`src/rtl/fc_mac_sequencer.sv`:
```
`default_nettype none
// ============================================================================
//  Module   : fc_mac_sequencer
//  Purpose  : Drives one shared MAC through y = W*x + b, one output row at a
//             time, then rescales, saturates and streams each row result.
//  Revision : 1.0  initial release
// ============================================================================
module fc_mac_sequencer #(
    parameter int DATA_WIDTH = 16,
    parameter int ACC_WIDTH  = 32,
    parameter int IN_LEN     = 64,
    parameter int OUT_LEN    = 3,
    parameter int FRAC_BITS  = 8,
    localparam int c_wa_w    = (IN_LEN * OUT_LEN > 1) ? $clog2(IN_LEN * OUT_LEN) : 1,
    localparam int c_xa_w    = (IN_LEN > 1) ? $clog2(IN_LEN) : 1,
    localparam int c_row_w   = (OUT_LEN > 1) ? $clog2(OUT_LEN) : 1
) (
    input  logic                  clk,
    input  logic                  rst,
    input  logic                  i_start,
    output logic                  o_busy,
    output logic                  o_done,
    output logic [c_wa_w-1:0]     o_w_addr,
    input  logic [DATA_WIDTH-1:0] i_w_data,
    output logic [c_xa_w-1:0]     o_x_addr,
    input  logic [DATA_WIDTH-1:0] i_x_data,
    output logic [c_row_w-1:0]    o_b_addr,
    input  logic [DATA_WIDTH-1:0] i_b_data,
    output logic                  o_mac_en,
    output logic [DATA_WIDTH-1:0] o_mac_a,
    output logic [DATA_WIDTH-1:0] o_mac_b,
    output logic [ACC_WIDTH-1:0]  o_mac_acc_in,
    input  logic [ACC_WIDTH-1:0]  i_mac_acc_out,
    output logic                  o_out_valid,
    input  logic                  i_out_ready,
    output logic [DATA_WIDTH-1:0] o_out_data,
    output logic [c_row_w-1:0]    o_out_idx
);

    localparam logic [c_xa_w-1:0]  c_k_last   = c_xa_w'(IN_LEN - 1);
    localparam logic [c_row_w-1:0] c_row_last = c_row_w'(OUT_LEN - 1);
    localparam logic signed [ACC_WIDTH-1:0] c_sat_max =
        {{(ACC_WIDTH-DATA_WIDTH+1){1'b0}}, {(DATA_WIDTH-1){1'b1}}};
    localparam logic signed [ACC_WIDTH-1:0] c_sat_min =
        {{(ACC_WIDTH-DATA_WIDTH+1){1'b1}}, {(DATA_WIDTH-1){1'b0}}};

    typedef enum logic [2:0] {
        S_IDLE  = 3'd0,
        S_PRIME = 3'd1,
        S_MAC   = 3'd2,
        S_WAIT  = 3'd3,
        S_OUT   = 3'd4
    } state_t;

    state_t                  r_state;
    logic                    r_busy;
    logic                    r_done;
    logic                    r_mac_en;
    logic                    r_out_valid;
    logic [c_wa_w-1:0]       r_w_addr;
    logic [c_xa_w-1:0]       r_x_addr;
    logic [c_xa_w-1:0]       r_k;
    logic [c_row_w-1:0]      r_row;
    logic [c_row_w-1:0]      r_out_idx;
    logic [DATA_WIDTH-1:0]   r_out_data;

    logic signed [ACC_WIDTH-1:0] w_bias_acc;
    logic signed [ACC_WIDTH-1:0] w_shifted;
    logic [DATA_WIDTH-1:0]       w_sat;
    logic                        w_addr_last;

    // Bias enters the accumulator pre-scaled so it lines up with x*w products.
    assign w_bias_acc  = {{(ACC_WIDTH-DATA_WIDTH){i_b_data[DATA_WIDTH-1]}}, i_b_data} <<< FRAC_BITS;
    assign w_shifted   = $signed(i_mac_acc_out) >>> FRAC_BITS;
    assign w_addr_last = (r_x_addr == c_k_last);

    always_comb begin
        w_sat = w_shifted[DATA_WIDTH-1:0];
        if (w_shifted > c_sat_max) begin
            w_sat = {1'b0, {(DATA_WIDTH-1){1'b1}}};
        end else if (w_shifted < c_sat_min) begin
            w_sat = {1'b1, {(DATA_WIDTH-1){1'b0}}};
        end
    end

    assign o_mac_a      = i_x_data;
    assign o_mac_b      = i_w_data;
    assign o_mac_acc_in = (r_k == '0) ? w_bias_acc : i_mac_acc_out;

    assign o_busy      = r_busy;
    assign o_done      = r_done;
    assign o_mac_en    = r_mac_en;
    assign o_out_valid = r_out_valid;
    assign o_w_addr    = r_w_addr;
    assign o_x_addr    = r_x_addr;
    assign o_b_addr    = r_row;
    assign o_out_data  = r_out_data;
    assign o_out_idx   = r_out_idx;

    always_ff @(posedge clk or posedge rst) begin
        if (rst) begin
            r_state     <= S_IDLE;
            r_busy      <= 1'b0;
            r_done      <= 1'b0;
            r_mac_en    <= 1'b0;
            r_out_valid <= 1'b0;
            r_w_addr    <= '0;
            r_x_addr    <= '0;
            r_k         <= '0;
            r_row       <= '0;
            r_out_idx   <= '0;
            r_out_data  <= '0;
        end else begin
            case (r_state)
                S_IDLE: begin
                    r_done   <= 1'b0;
                    r_mac_en <= 1'b0;
                    if (i_start) begin
                        r_state  <= S_PRIME;
                        r_busy   <= 1'b1;
                        r_row    <= '0;
                        r_w_addr <= '0;
                        r_x_addr <= '0;
                    end
                end
                S_PRIME: begin
                    r_k      <= '0;
                    r_mac_en <= 1'b1;
                    r_state  <= S_MAC;
                    if (!w_addr_last) begin
                        r_x_addr <= r_x_addr + 1'b1;
                        r_w_addr <= r_w_addr + 1'b1;
                    end
                end
                S_MAC: begin
                    // Addresses run one beat ahead of the data and park on the last element.
                    if (!w_addr_last) begin
                        r_x_addr <= r_x_addr + 1'b1;
                        r_w_addr <= r_w_addr + 1'b1;
                    end
                    if (r_k == c_k_last) begin
                        r_mac_en <= 1'b0;
                        r_state  <= S_WAIT;
                    end else begin
                        r_k <= r_k + 1'b1;
                    end
                end
                S_WAIT: begin
                    r_out_data  <= w_sat;
                    r_out_idx   <= r_row;
                    r_out_valid <= 1'b1;
                    r_state     <= S_OUT;
                end
                S_OUT: begin
                    if (i_out_ready) begin
                        r_out_valid <= 1'b0;
                        if (r_row != c_row_last) begin
                            // Weight address sits on the row's last element, so +1 is the next row base.
                            r_row    <= r_row + 1'b1;
                            r_w_addr <= r_w_addr + 1'b1;
                            r_x_addr <= '0;
                            r_state  <= S_PRIME;
                        end else begin
                            r_done  <= 1'b1;
                            r_busy  <= 1'b0;
                            r_state <= S_IDLE;
                        end
                    end
                end
                default: r_state <= S_IDLE;
            endcase
        end
    end

endmodule
`default_nettype wire

```
`config.mk`:
```
export PLATFORM = asap7
export DESIGN_NAME = fc_mac_sequencer
export DESIGN_NICKNAME = d
export VERILOG_FILES = /design/src/rtl/fc_mac_sequencer.sv
export SDC_FILE = /design/constraint.sdc
export NUM_CORES = 1
export LEC_CHECK = 0
export BUFFER_PORTS_ARGS = -buffer_cell BUFx2_ASAP7_75t_R
export CORE_MARGIN = 2
export CORE_UTILIZATION = 45
export CORNER = WC
export CTS_CLUSTER_DIAMETER = 10
export DETAILED_ROUTE_END_ITERATION = 7
export PLACE_DENSITY_LB_ADDON = 0.25
export SYNTH_ARGS = -nofsm -noshare
export SYNTH_HDL_FRONTEND = slang
export SYNTH_SLANG_ARGS = --single-unit
```
`constraint.sdc`:
```
# times in ps, capacitances in fF
create_clock -name clk -period 560 [get_ports clk]
set_input_delay 28 -clock clk [delete_from_list [all_inputs] [get_ports clk]]
set_output_delay 28 -clock clk [all_outputs]
set_load 5 [all_outputs]
```
==> results by group, run 1 <==
Run status
  – Status: complete, no violations

Timing
  – TNS Setup: 0 ps
  – Least-Margin Pin Slew: 251 ps
  – Finish-stage setup viols: 0
  – Hold slack: 15.4 ps
  – Clock Skew: 8.67 ps
  – Final period demand of the worst path: 514 ps
  – Pins Over Slew Limit: 0
  – Max Freq: 1950 MHz
  – Final hold violations: 0
  – Unrepaired setup endpoints after global routing: no
  – Fin crit share: 0.918
  – Setup WS post-layout: 46.1 ps
  – Rel. slew slack: 0.216

Worst setup path
  – CP top delay family: simple AND/OR/NAND/NOR gates
  – Crit path cell chain: AND2x2, NAND2x1, BUFx3, AND2x2, BUFx2
  – RR Endpoint: o_x_addr[2]
  – CP max stage delay: 122 ps
  – Cell mode on critical path: AND2x2
  – Worst R2R Path Depth: 5
  – Kind of critical path: reg -> out
  – Critical-path maximum fanout: 32
  – Critical path endpoint category: primary output
  – CP startpoint kind: register
  – Reg-to-reg startpoint: r_state[0]
  – R2R Setup Slk: 93 ps
  – Slowest stage cell, crit path: DFFASRHQNx1
  – WP data arrival: 486 ps
  – Crit path buffers/inverters: 2
  – Req. time, crit path: 532 ps

Yosys
  – Area share of fa/ha/maj cells after synthesis: 0.00291
  – Part of the Yosys area used for sequential elements: 0.395
  – Mapped Avg Cell Area: 0.125 um2
  – Compound-Gate Fraction of Synth Area: 0.234
  – Mapped Area: 45.1 um2
  – Synth cell types: 29
  – Post-Syn Instances: 361
  – Synth warnings: 1
  – Seq cells post-synth: 47
  – Combinational family with the most area after synthesis: compound AO/OA/AOI/OAI gates
  – Post-synthesis simple-gate area fraction: 0.219
  – Xor-xnor portion of the synthesized cell area: 0.00355

Detailed routing
  – Final wirelength: 1220 um
  – Routed len/inst: 2.04 um
  – M3 WL: 560 um
  – Drt via density: 6.49
  – DRT Pass-1 Iters: 2
  – WL M2: 418 um
  – Drc violations: 0
  – Iter 0 DRT Violations: 121
  – Routed Antenna Nets: 0
  – M4 routed WL: 125 um
  – Number of vias in the routed layout: 3,894

Clock network
  – Root buffer cell: BUFx2
  – CTS tree: built
  – Clock-pin slew on the worst setup and hold paths: 65 ps
  – CTS Buf Count: 5
  – Clock insertion delay at the later pin of the skew report: 84 ps
  – Clock buffer depth: 2
  – CTS HTree Levels: 2
  – Clock sink count: 47

Cells and area
  – Share of layout cells above drive strength 1: 0.420
  – Multi-input logic area: 20.7 um2
  – Most frequent cells in the layout: BUFx2 (170), AO21x1 (47), DFFASRHQNx1 (47), TIEHIx1 (47), INVx1 (46)
  – Area grow syn2layout: 28.4%
  – Commonest non-fill, non-tap cell in the layout: BUFx2
  – Final #Nets: 611
  – Ant diodes: 0
  – Register area: 17.8 um2
  – Filler cells: 559

Place
  – Place WS: 91.0 ps
  – Buffers on Ports: 121
  – RD Place Congestion: 0.567
  – Dpl hpwl: 964 um

Global route
  – Pin count of the biggest net entering global routing: 36
  – Vias in the first global route: 3,540
  – First-pass GRT wire length: 1880 um
  – Grt ovf: 0
  – Global-route usage over all layers: 0.0723

Pwr
  – Share of total power in sequential cells: 0.226
  – Combinational Power Share: 0.701
  – Cell internal pwr: 272 uW
  – Switching part of the total: 0.518
  – Pwr Density: 9780 nW/um2
  – Sw Pwr: 294 uW
  – Lkg Pwr: 585 nW
  – Total power draw: 567 uW
  – Worst VDD drop: 3.44 mV
  – Clock power frac: 0.074

Floorplan
  – Initial Util: 0.467
  – Core ar.: 96.6 um2
  – Die width: 14.0 um
  – Die area: 196 um2
  – Boundary Pins: 186
  – Die height: 14.0 um
  – Site Rows: 36

Hold path
  – Min-Delay Path Class: in -> async

Job
  – Max Cap Viol: 0
## how the worst max path moves through the flow
stage / from / cells after the start / slack, ps / end
6_report: r_k[5] / 5 / 46 / o_mac_acc_in[1]
5_1_grt: r_k[5] / 5 / 23 / o_mac_acc_in[4]
4_1_cts: r_k[1] / 5 / 9 / o_mac_acc_in[6]
3_5_place_dp: r_k[0] / 5 / 91 / o_mac_acc_in[4]
3_3_place_gp: r_k[0] / 5 / 98 / o_mac_acc_in[4]
2_1_floorplan: r_state[1] / 7 / 158 / o_out_data[10]
## logic make-up after synthesis
family / after synthesis
and+or+nand+nor: 108
adders and majority gates: 1
DFF: 47
buffers and inverters: 104
xor gates and xnor gates: 1
other: 1
AOI/OAI and AO/OA: 99
## Yosys cell counts (all sizes together)
master      n  area share
OA211       4       0.010
MAJ         1      0.0029
AND5        3      0.0078
OA21       13       0.029
OAI22      16       0.052
AO21       48       0.093
AO32        1      0.0026
AOI21       2      0.0052
OAI21      14       0.036
DFFASRHQN  47        0.39
BUF        54       0.096
AND3       20       0.039
OR3        13       0.025
AND4        9       0.020
OR4         6       0.014
OA221       1      0.0052
OR2         4      0.0078
XOR2        1      0.0036
INV        50       0.049
NAND2      18       0.037
NOR2       20       0.039
TIEHI       1     0.00097
AND2       15       0.029
## state kept, by name (all words and copies together) (netlist names)
name / count
o_out_idx: 2
o_x_addr: 6
o_done: 1
o_out_data: 16
o_w_addr: 8
r_state: 3
o_busy: 1
o_mac_en: 1
r_k: 6
o_out_valid: 1
o_b_addr: 2
## tightest hold or removal path, cell delays in order
cell   delay, ps
BUFx2         23
BUFx2         28
INVx2         84
## stage by stage
stage          instances  utilization  area, um2
2_1_floorplan        407            -       47.2
3_3_place_gp         552        0.561       54.2
3_5_place_dp         552        0.561       54.2
4_1_cts              594        0.595       57.5
5_1_grt              600        0.600       58.0
6_report             600        0.600       58.0
## final cells by class
cell class,count,share of cell area
multi-input combinational,209,0.358
sequential,47,0.307
timing repair buffer,167,0.211
inverter,50,0.0387
tap,72,0.0362
tie,47,0.0355
clock buffer,7,0.0123
clock inverter,1,0.00151
## power groups by stage
stage	clock network [mW]	logic [mW]	registers, mW
6_report	0.0417	0.397	0.128
3_5_place_dp	0	0.389	0.132
5_1_grt	0.0450	0.416	0.130
3_3_place_gp	0	0.386	0.131
4_1_cts	0.0426	0.395	0.128
2_1_floorplan	0	0.331	0.125
## routing by layer
| metal | GRT usage | vias up | part of all wire |
|---|---|---|---|
| M4 | 0.0249 | 134 | 0.10 |
| M2 | 0.153 | 1999 | 0.34 |
| M7 | 0 | - | 0 |
| M1 | - | 1458 | - |
| M6 | 0.00250 | 0 | 0.0016 |
| M5 | 0.0352 | 14 | 0.096 |
| M3 | 0.141 | 289 | 0.46 |
## repair_timing
action                                  4_1_cts  5_1_grt
endpoints found under the setup margin       32       32
setup buffers                                 1        3
hold buffers                                 33        3
endpoints found under the hold margin        52        3
resized for setup                             1        1
Note: power is estimated with default switching activity, not from simulation.
==> run 2: changes to the inputs <==
--- a/config.mk
+++ b/config.mk
@@ -6,8 +6,10 @@
 export NUM_CORES = 1
 export LEC_CHECK = 0
 export BUFFER_PORTS_ARGS = -buffer_cell BUFx2_ASAP7_75t_R
+export CELL_PAD_IN_SITES_DETAIL_PLACEMENT = 2
+export CELL_PAD_IN_SITES_GLOBAL_PLACEMENT = 2
 export CORE_MARGIN = 2
-export CORE_UTILIZATION = 45
+export CORE_UTILIZATION = 27
 export CORNER = WC
 export CTS_CLUSTER_DIAMETER = 10
 export DETAILED_ROUTE_END_ITERATION = 7
==> run 2 against run 1 <==
Effect of this change: cell count is 3.0% higher; combinational power hardly changed; die area is 46% higher; clock skew is 0.22 ps lower; flip-flop and latch count stayed put; sequential power hardly changed; first-iteration DRC count is 71% lower; total power is 1.1% higher; critical path type unchanged; critical endpoint is now o_mac_acc_in[27].
==> results by group, run 2 (synthesis results as in run 1) <==
Run status
  – Status: complete, no violations

Clock network
  – CTS tree: built
  – Clock buffer depth: 2
  – Root buffer cell: BUFx4
  – Clock sink count: 47
  – CTS Buf Count: 5
  – CTS HTree Levels: 2
  – Clock insertion delay at the later pin of the skew report: 89 ps
  – Clock-pin slew on the worst setup and hold paths: 46 ps

Detailed routing
  – Routed len/inst: 2.27 um
  – M4 routed WL: 94 um
  – Drc violations: 0
  – M3 WL: 671 um
  – Drt via density: 6.20
  – Number of vias in the routed layout: 3,833
  – DRT Pass-1 Iters: 3
  – WL M2: 472 um
  – Routed Antenna Nets: 0
  – Iter 0 DRT Violations: 35
  – Final wirelength: 1410 um

Worst setup path
  – Req. time, crit path: 532 ps
  – CP startpoint kind: register
  – Reg-to-reg startpoint: r_state[1]
  – WP data arrival: 496 ps
  – Critical path endpoint category: primary output
  – Critical-path maximum fanout: 16
  – Kind of critical path: reg -> out
  – Worst R2R Path Depth: 5
  – RR Endpoint: o_x_addr[2]
  – R2R Setup Slk: 84 ps

Hold path
  – Hold path startpoint: i_start
  – Worst hold endpoint: o_busy
  – Min-Delay Path Class: in -> reg
  – Worst Hold Path Cells: 3

Timing
  – Final hold violations: 0
  – Finish-stage setup viols: 0
  – Rel. slew slack: 0.197
  – Fin crit share: 0.935
  – Pins Over Slew Limit: 0
  – Max Freq: 1910 MHz
  – Least-Margin Pin Slew: 257 ps
  – Clock Skew: 8.46 ps
  – Unrepaired setup endpoints after global routing: no
  – TNS Setup: 0 ps
  – Final period demand of the worst path: 524 ps

Floorplan
  – Die width: 16.9 um
  – Boundary Pins: 186
  – Die area: 287 um2
  – Core ar.: 163 um2
  – Die height: 16.9 um
  – Site Rows: 47
  – Initial Util: 0.277

Pwr
  – Total power draw: 573 uW
  – Worst VDD drop: 1.88 mV
  – Lkg Pwr: 583 nW
  – Pwr Density: 9820 nW/um2

Cells and area
  – Area grow syn2layout: 29.3%
  – Register area: 17.8 um2
  – Most frequent cells in the layout: BUFx2 (162), AO21x1 (47), DFFASRHQNx1 (47), TIEHIx1 (47), INVx1 (46)
  – Final #Nets: 607
  – Multi-input logic area: 20.7 um2
  – Share of layout cells above drive strength 1: 0.416
  – Commonest non-fill, non-tap cell in the layout: BUFx2
  – Filler cells: 1,047
  – Largest register FFs: 16
  – Ant diodes: 0

Place
  – Dpl hpwl: 1100 um
  – RD Place Congestion: 0.530
  – Buffers on Ports: 121

Global route
  – Grt ovf: 0
  – Pin count of the biggest net entering global routing: 31
  – Global-route usage over all layers: 0.0585
  – First-pass GRT wire length: 2130 um
  – Vias in the first global route: 3,913

Job
  – Max Cap Viol: 0
## run 2: cell count changes in the layout (fill, tap and decap cells not counted)
cell    change
BUFx4       +5
AND3x2      +1
INVx5       +1
AND4x2      -1
AND3x1      -1
BUFx3       -1
BUFx2       -8
BUFx8       -1
AND4x1      +1
## run 2: worst max path at each step
stage / from / end / slack (ps) / cells past startpoint
after floorplan: r_state[1] / o_out_data[10] / 158 / 7
after global placement: r_state[1] / o_x_addr[2] / 87 / 5
after detailed placement: r_state[1] / o_x_addr[2] / 83 / 5
after CTS: r_k[4] / o_mac_acc_in[27] / 15 / 5
after global routing: r_k[4] / o_mac_acc_in[27] / 13 / 5
final: r_k[4] / o_mac_acc_in[27] / 36 / 5
## run 2: area by class of cell
class / instances / share of cell area
clock buffer: 6 / 0.0117
tie: 47 / 0.0352
multi-input combinational: 209 / 0.355
clock inverter: 2 / 0.00325
sequential: 47 / 0.305
tap: 94 / 0.0470
inverter: 50 / 0.0385
timing repair buffer: 163 / 0.204
## run 2: routing by layer
metal / part of all wire / vias up / global-route usage
M1: - / 1450 / -
M7: 0 / - / 0
M5: 0.12 / 4 / 0.0368
M6: 0.00071 / 0 / 0.000649
M3: 0.48 / 190 / 0.121
M4: 0.067 / 154 / 0.0195
M2: 0.34 / 2035 / 0.108
## run 2: critical path, cell delays in order (launching register included)
cell and delay [ps]:
DFFASRHQNx1 117, AND4x1 65, BUFx2 69, AND3x2 76, AO21x1 34, BUFx2 43
## run 2: what timing repair did
item,CTS,global route
endpoints found under the setup margin,9,9
endpoints found under the hold margin,48,0
resized for setup,0,1
hold buffers,34,0
setup buffers,1,0
## run 2: through the flow
step	area, um2	util	hold slack (ps)	setup slack, ps	cells
floorplan	47.2	-	37.9	158	407
global placement	54.9	0.337	56.1	87.3	575
detailed placement	54.9	0.337	56.1	82.7	575
CTS	58.3	0.358	3.64	15.3	618
global route	58.4	0.358	1.14	12.9	618
finish	58.4	0.358	6.50	36.4	618
## run 2: power by group
part	switching (mW)	internal (mW)	leakage [nW]
clock	0.0279	0.0191	14.7
combinational	0.248	0.149	467
sequential	0.0240	0.104	101
total	0.300	0.273	583
==> run 3: changes to the inputs <==
--- a/config.mk
+++ b/config.mk
@@ -5,11 +5,12 @@
 export SDC_FILE = /design/constraint.sdc
 export NUM_CORES = 1
 export LEC_CHECK = 0
+export ABC_AREA = 1
 export BUFFER_PORTS_ARGS = -buffer_cell BUFx2_ASAP7_75t_R
 export CELL_PAD_IN_SITES_DETAIL_PLACEMENT = 2
 export CELL_PAD_IN_SITES_GLOBAL_PLACEMENT = 2
 export CORE_MARGIN = 2
-export CORE_UTILIZATION = 27
+export CORE_UTILIZATION = 28
 export CORNER = WC
 export CTS_CLUSTER_DIAMETER = 10
 export DETAILED_ROUTE_END_ITERATION = 7
==> run 3 against run 2 <==
Effect of this change: total power increased by 3.8%; clock skew decreased by 1.7 ps; non-clock buffer count increased by 2; first-iteration DRC count increased by 37%; critical path type unchanged; largest cell class unchanged.
==> results by group, run 3 <==
Run status
  – Status: complete, no violations

Cells and area
  – Most frequent cells in the layout: BUFx2 (162), INVx1 (85), OAI21x1 (72), NAND2x1 (57)
  – Register area: 17.8 um2
  – Ant diodes: 0
  – Multi-input logic area: 25.2 um2
  – Final Util: 0.364
  – Filler cells: 1,142
  – Commonest non-fill, non-tap cell in the layout: BUFx2
  – Area grow syn2layout: 26.7%
  – Final #Nets: 683
  – Largest register FFs: 16
  – Post-route cell area: 64.8 um2
  – Share of layout cells above drive strength 1: 0.337
  – Non-Filler Instances: 697

Worst setup path
  – CP startpoint kind: register
  – Critical path endpoint category: primary output
  – Critical-path maximum fanout: 12
  – Kind of critical path: reg -> out
  – Req. time, crit path: 532 ps
  – WP data arrival: 502 ps

Detailed routing
  – Drt via density: 5.71
  – Routed Antenna Nets: 0
  – DRT Pass-1 Iters: 2
  – Drc violations: 0
  – Iter 0 DRT Violations: 48
  – Final wirelength: 1420 um
  – Number of vias in the routed layout: 3,978
  – Routed len/inst: 2.04 um

Timing
  – TNS Setup: 0 ps
  – Unrepaired setup endpoints after global routing: no
  – Least-Margin Pin Slew: 239 ps
  – Clock Skew: 6.77 ps
  – Finish-stage setup viols: 0
  – Max Freq: 1890 MHz
  – Hold slack: 6.68 ps
  – Setup WS post-layout: 29.6 ps
  – Rel. slew slack: 0.254
  – Final period demand of the worst path: 530 ps
  – Fin crit share: 0.947
  – Pins Over Slew Limit: 0
  – Final hold violations: 0

Place
  – DP Cell Count: 655
  – Place WS: 91.9 ps
  – Post-DP Area: 61.5 um2
  – RD Place Congestion: 0.542
  – Dpl hpwl: 1180 um
  – Buffers on Ports: 121

Global route
  – First-pass GRT wire length: 2240 um
  – Grt ovf: 0
  – Pin count of the biggest net entering global routing: 29
  – Vias in the first global route: 4,147
  – Global-route usage over all layers: 0.0567

Clock network
  – Clock-pin slew on the worst setup and hold paths: 43 ps
  – Clock sink count: 47
  – Clock insertion delay at the later pin of the skew report: 85 ps
  – CTS tree: built
  – Root buffer cell: BUFx4
  – CTS HTree Levels: 2
  – Post-CTS Setup Inserts: 0
  – CTS Buf Count: 5
  – Clock buffer depth: 2

Yosys
  – Top post-synthesis cells by area: DFFASRHQNx1 (35%), OAI21x1 (16%), NAND2x1 (9.8%)
  – Leading area contributor after synthesis: DFFASRHQNx1
  – Seq cells post-synth: 47
  – Main flop type after synthesis: DFFASRHQNx1
  – Most common cell in the netlist: INVx1
  – Mapped Avg Cell Area: 0.119 um2
  – Part of the Yosys area used for sequential elements: 0.348
  – Synth cell types: 26
  – Post-Syn Instances: 429
  – Async S/R FF share, synth: 1.00
  – Synth cell count leaders: INVx1 (86), OAI21x1 (72), NAND2x1 (57)
  – Synth warnings: 1
  – Post-synth top area share: 0.348
  – Mapped Area: 51.1 um2

Floorplan
  – Boundary Pins: 186
  – Core ar.: 178 um2
  – Site Rows: 49
  – Die height: 17.5 um
  – Die area: 307 um2
  – Initial Util: 0.287
  – Die width: 17.5 um

Pwr
  – Total power draw: 595 uW
  – Pwr Density: 9190 nW/um2
  – Lkg Pwr: 641 nW
  – Worst VDD drop: 1.81 mV

Hold path
  – Min-Delay Path Class: in -> async

Job
  – Max Cap Viol: 0
-- run 3: changes by cell type in the layout (fill, tap and decap cells not counted), sizes merged, moves of 4 or more --
cell / before / now
AND2: 15 / 11
AND3: 20 / 6
AND4: 9 / 4
AO21: 48 / 14
AOI21: 2 / 17
INV: 52 / 92
NAND2: 18 / 63
NOR2: 20 / 34
NOR3: 0 / 4
OA21: 13 / 0
OAI21: 14 / 72
OAI22: 16 / 0
OR4: 6 / 0
-- run 3: where the power goes --
| part | leakage, nW | internal (mW) | switching, mW |
|---|---|---|---|
| Clock | 10.7 | 0.0140 | 0.0257 |
| Combinational | 530 | 0.140 | 0.286 |
| Sequential | 99.7 | 0.106 | 0.0222 |
| Total | 641 | 0.260 | 0.334 |
-- run 3: path summary, 6_finish.rpt --
check / to / slack (ps) / depth (start not counted) / start
worst max register to register: o_w_addr[5] / 92 / 8 / r_state[0]
worst max-delay path: o_mac_acc_in[22] / 30 / 7 / r_k[0]
worst min-delay path: o_b_addr[0] / 7 / 3 / rst
worst min register to register: o_x_addr[5] / 85 / 1 / o_x_addr[5]
max in group asynchronous: o_out_idx[0] / 375 / 4 / rst
min in group clk: o_busy / 10 / 4 / i_out_ready
-- run 3: final cells by class --
type	instances	share of cell area
timing repair buffer	165	0.187
clock buffer	5	0.00788
tap	98	0.0441
inverter	90	0.0623
sequential	47	0.275
tie	47	0.0317
clock inverter	2	0.00248
multi-input combinational	243	0.389
-- run 3: worst max-delay path, cell delays in order (launching register included) --
cell and delay (ps):
DFFASRHQNx1 111, AND2x2 41, AND3x1 35, AND3x2 71, BUFx3 68, NAND2x1 26
OAI21x1 15, BUFx2 46
-- run 3: logic make-up (layout without fill, tap and decap cells) --
kind of cell | count (synthesis) | in the layout | synth area share
simple gates | 136 | 136 | 0.255
buf+inv | 138 | 262 | 0.158
compound gates | 107 | 107 | 0.238
other cells | 1 | 47 | 0.000855
flops | 47 | 47 | 0.348
-- run 3: what timing repair did --
item / in CTS / in global routing
hold buffers: 35 / 0
endpoints found under the setup margin: 9 / 0
gates resized for setup: 1 / 0
hold endpoints to repair: 45 / 0
-- run 3: layer usage --
layer / up-vias / share of wire / global-route usage / wire length [um]
M5: 10 / 0.051 / 0.0167 / 72
M3: 209 / 0.43 / 0.103 / 605
M7: - / 0 / 0 / 0
M2: 2071 / 0.33 / 0.102 / 470
M4: 107 / 0.19 / 0.0599 / 271
M6: 0 / 0 / 0.000807 / 0
M1: 1581 / - / - / -
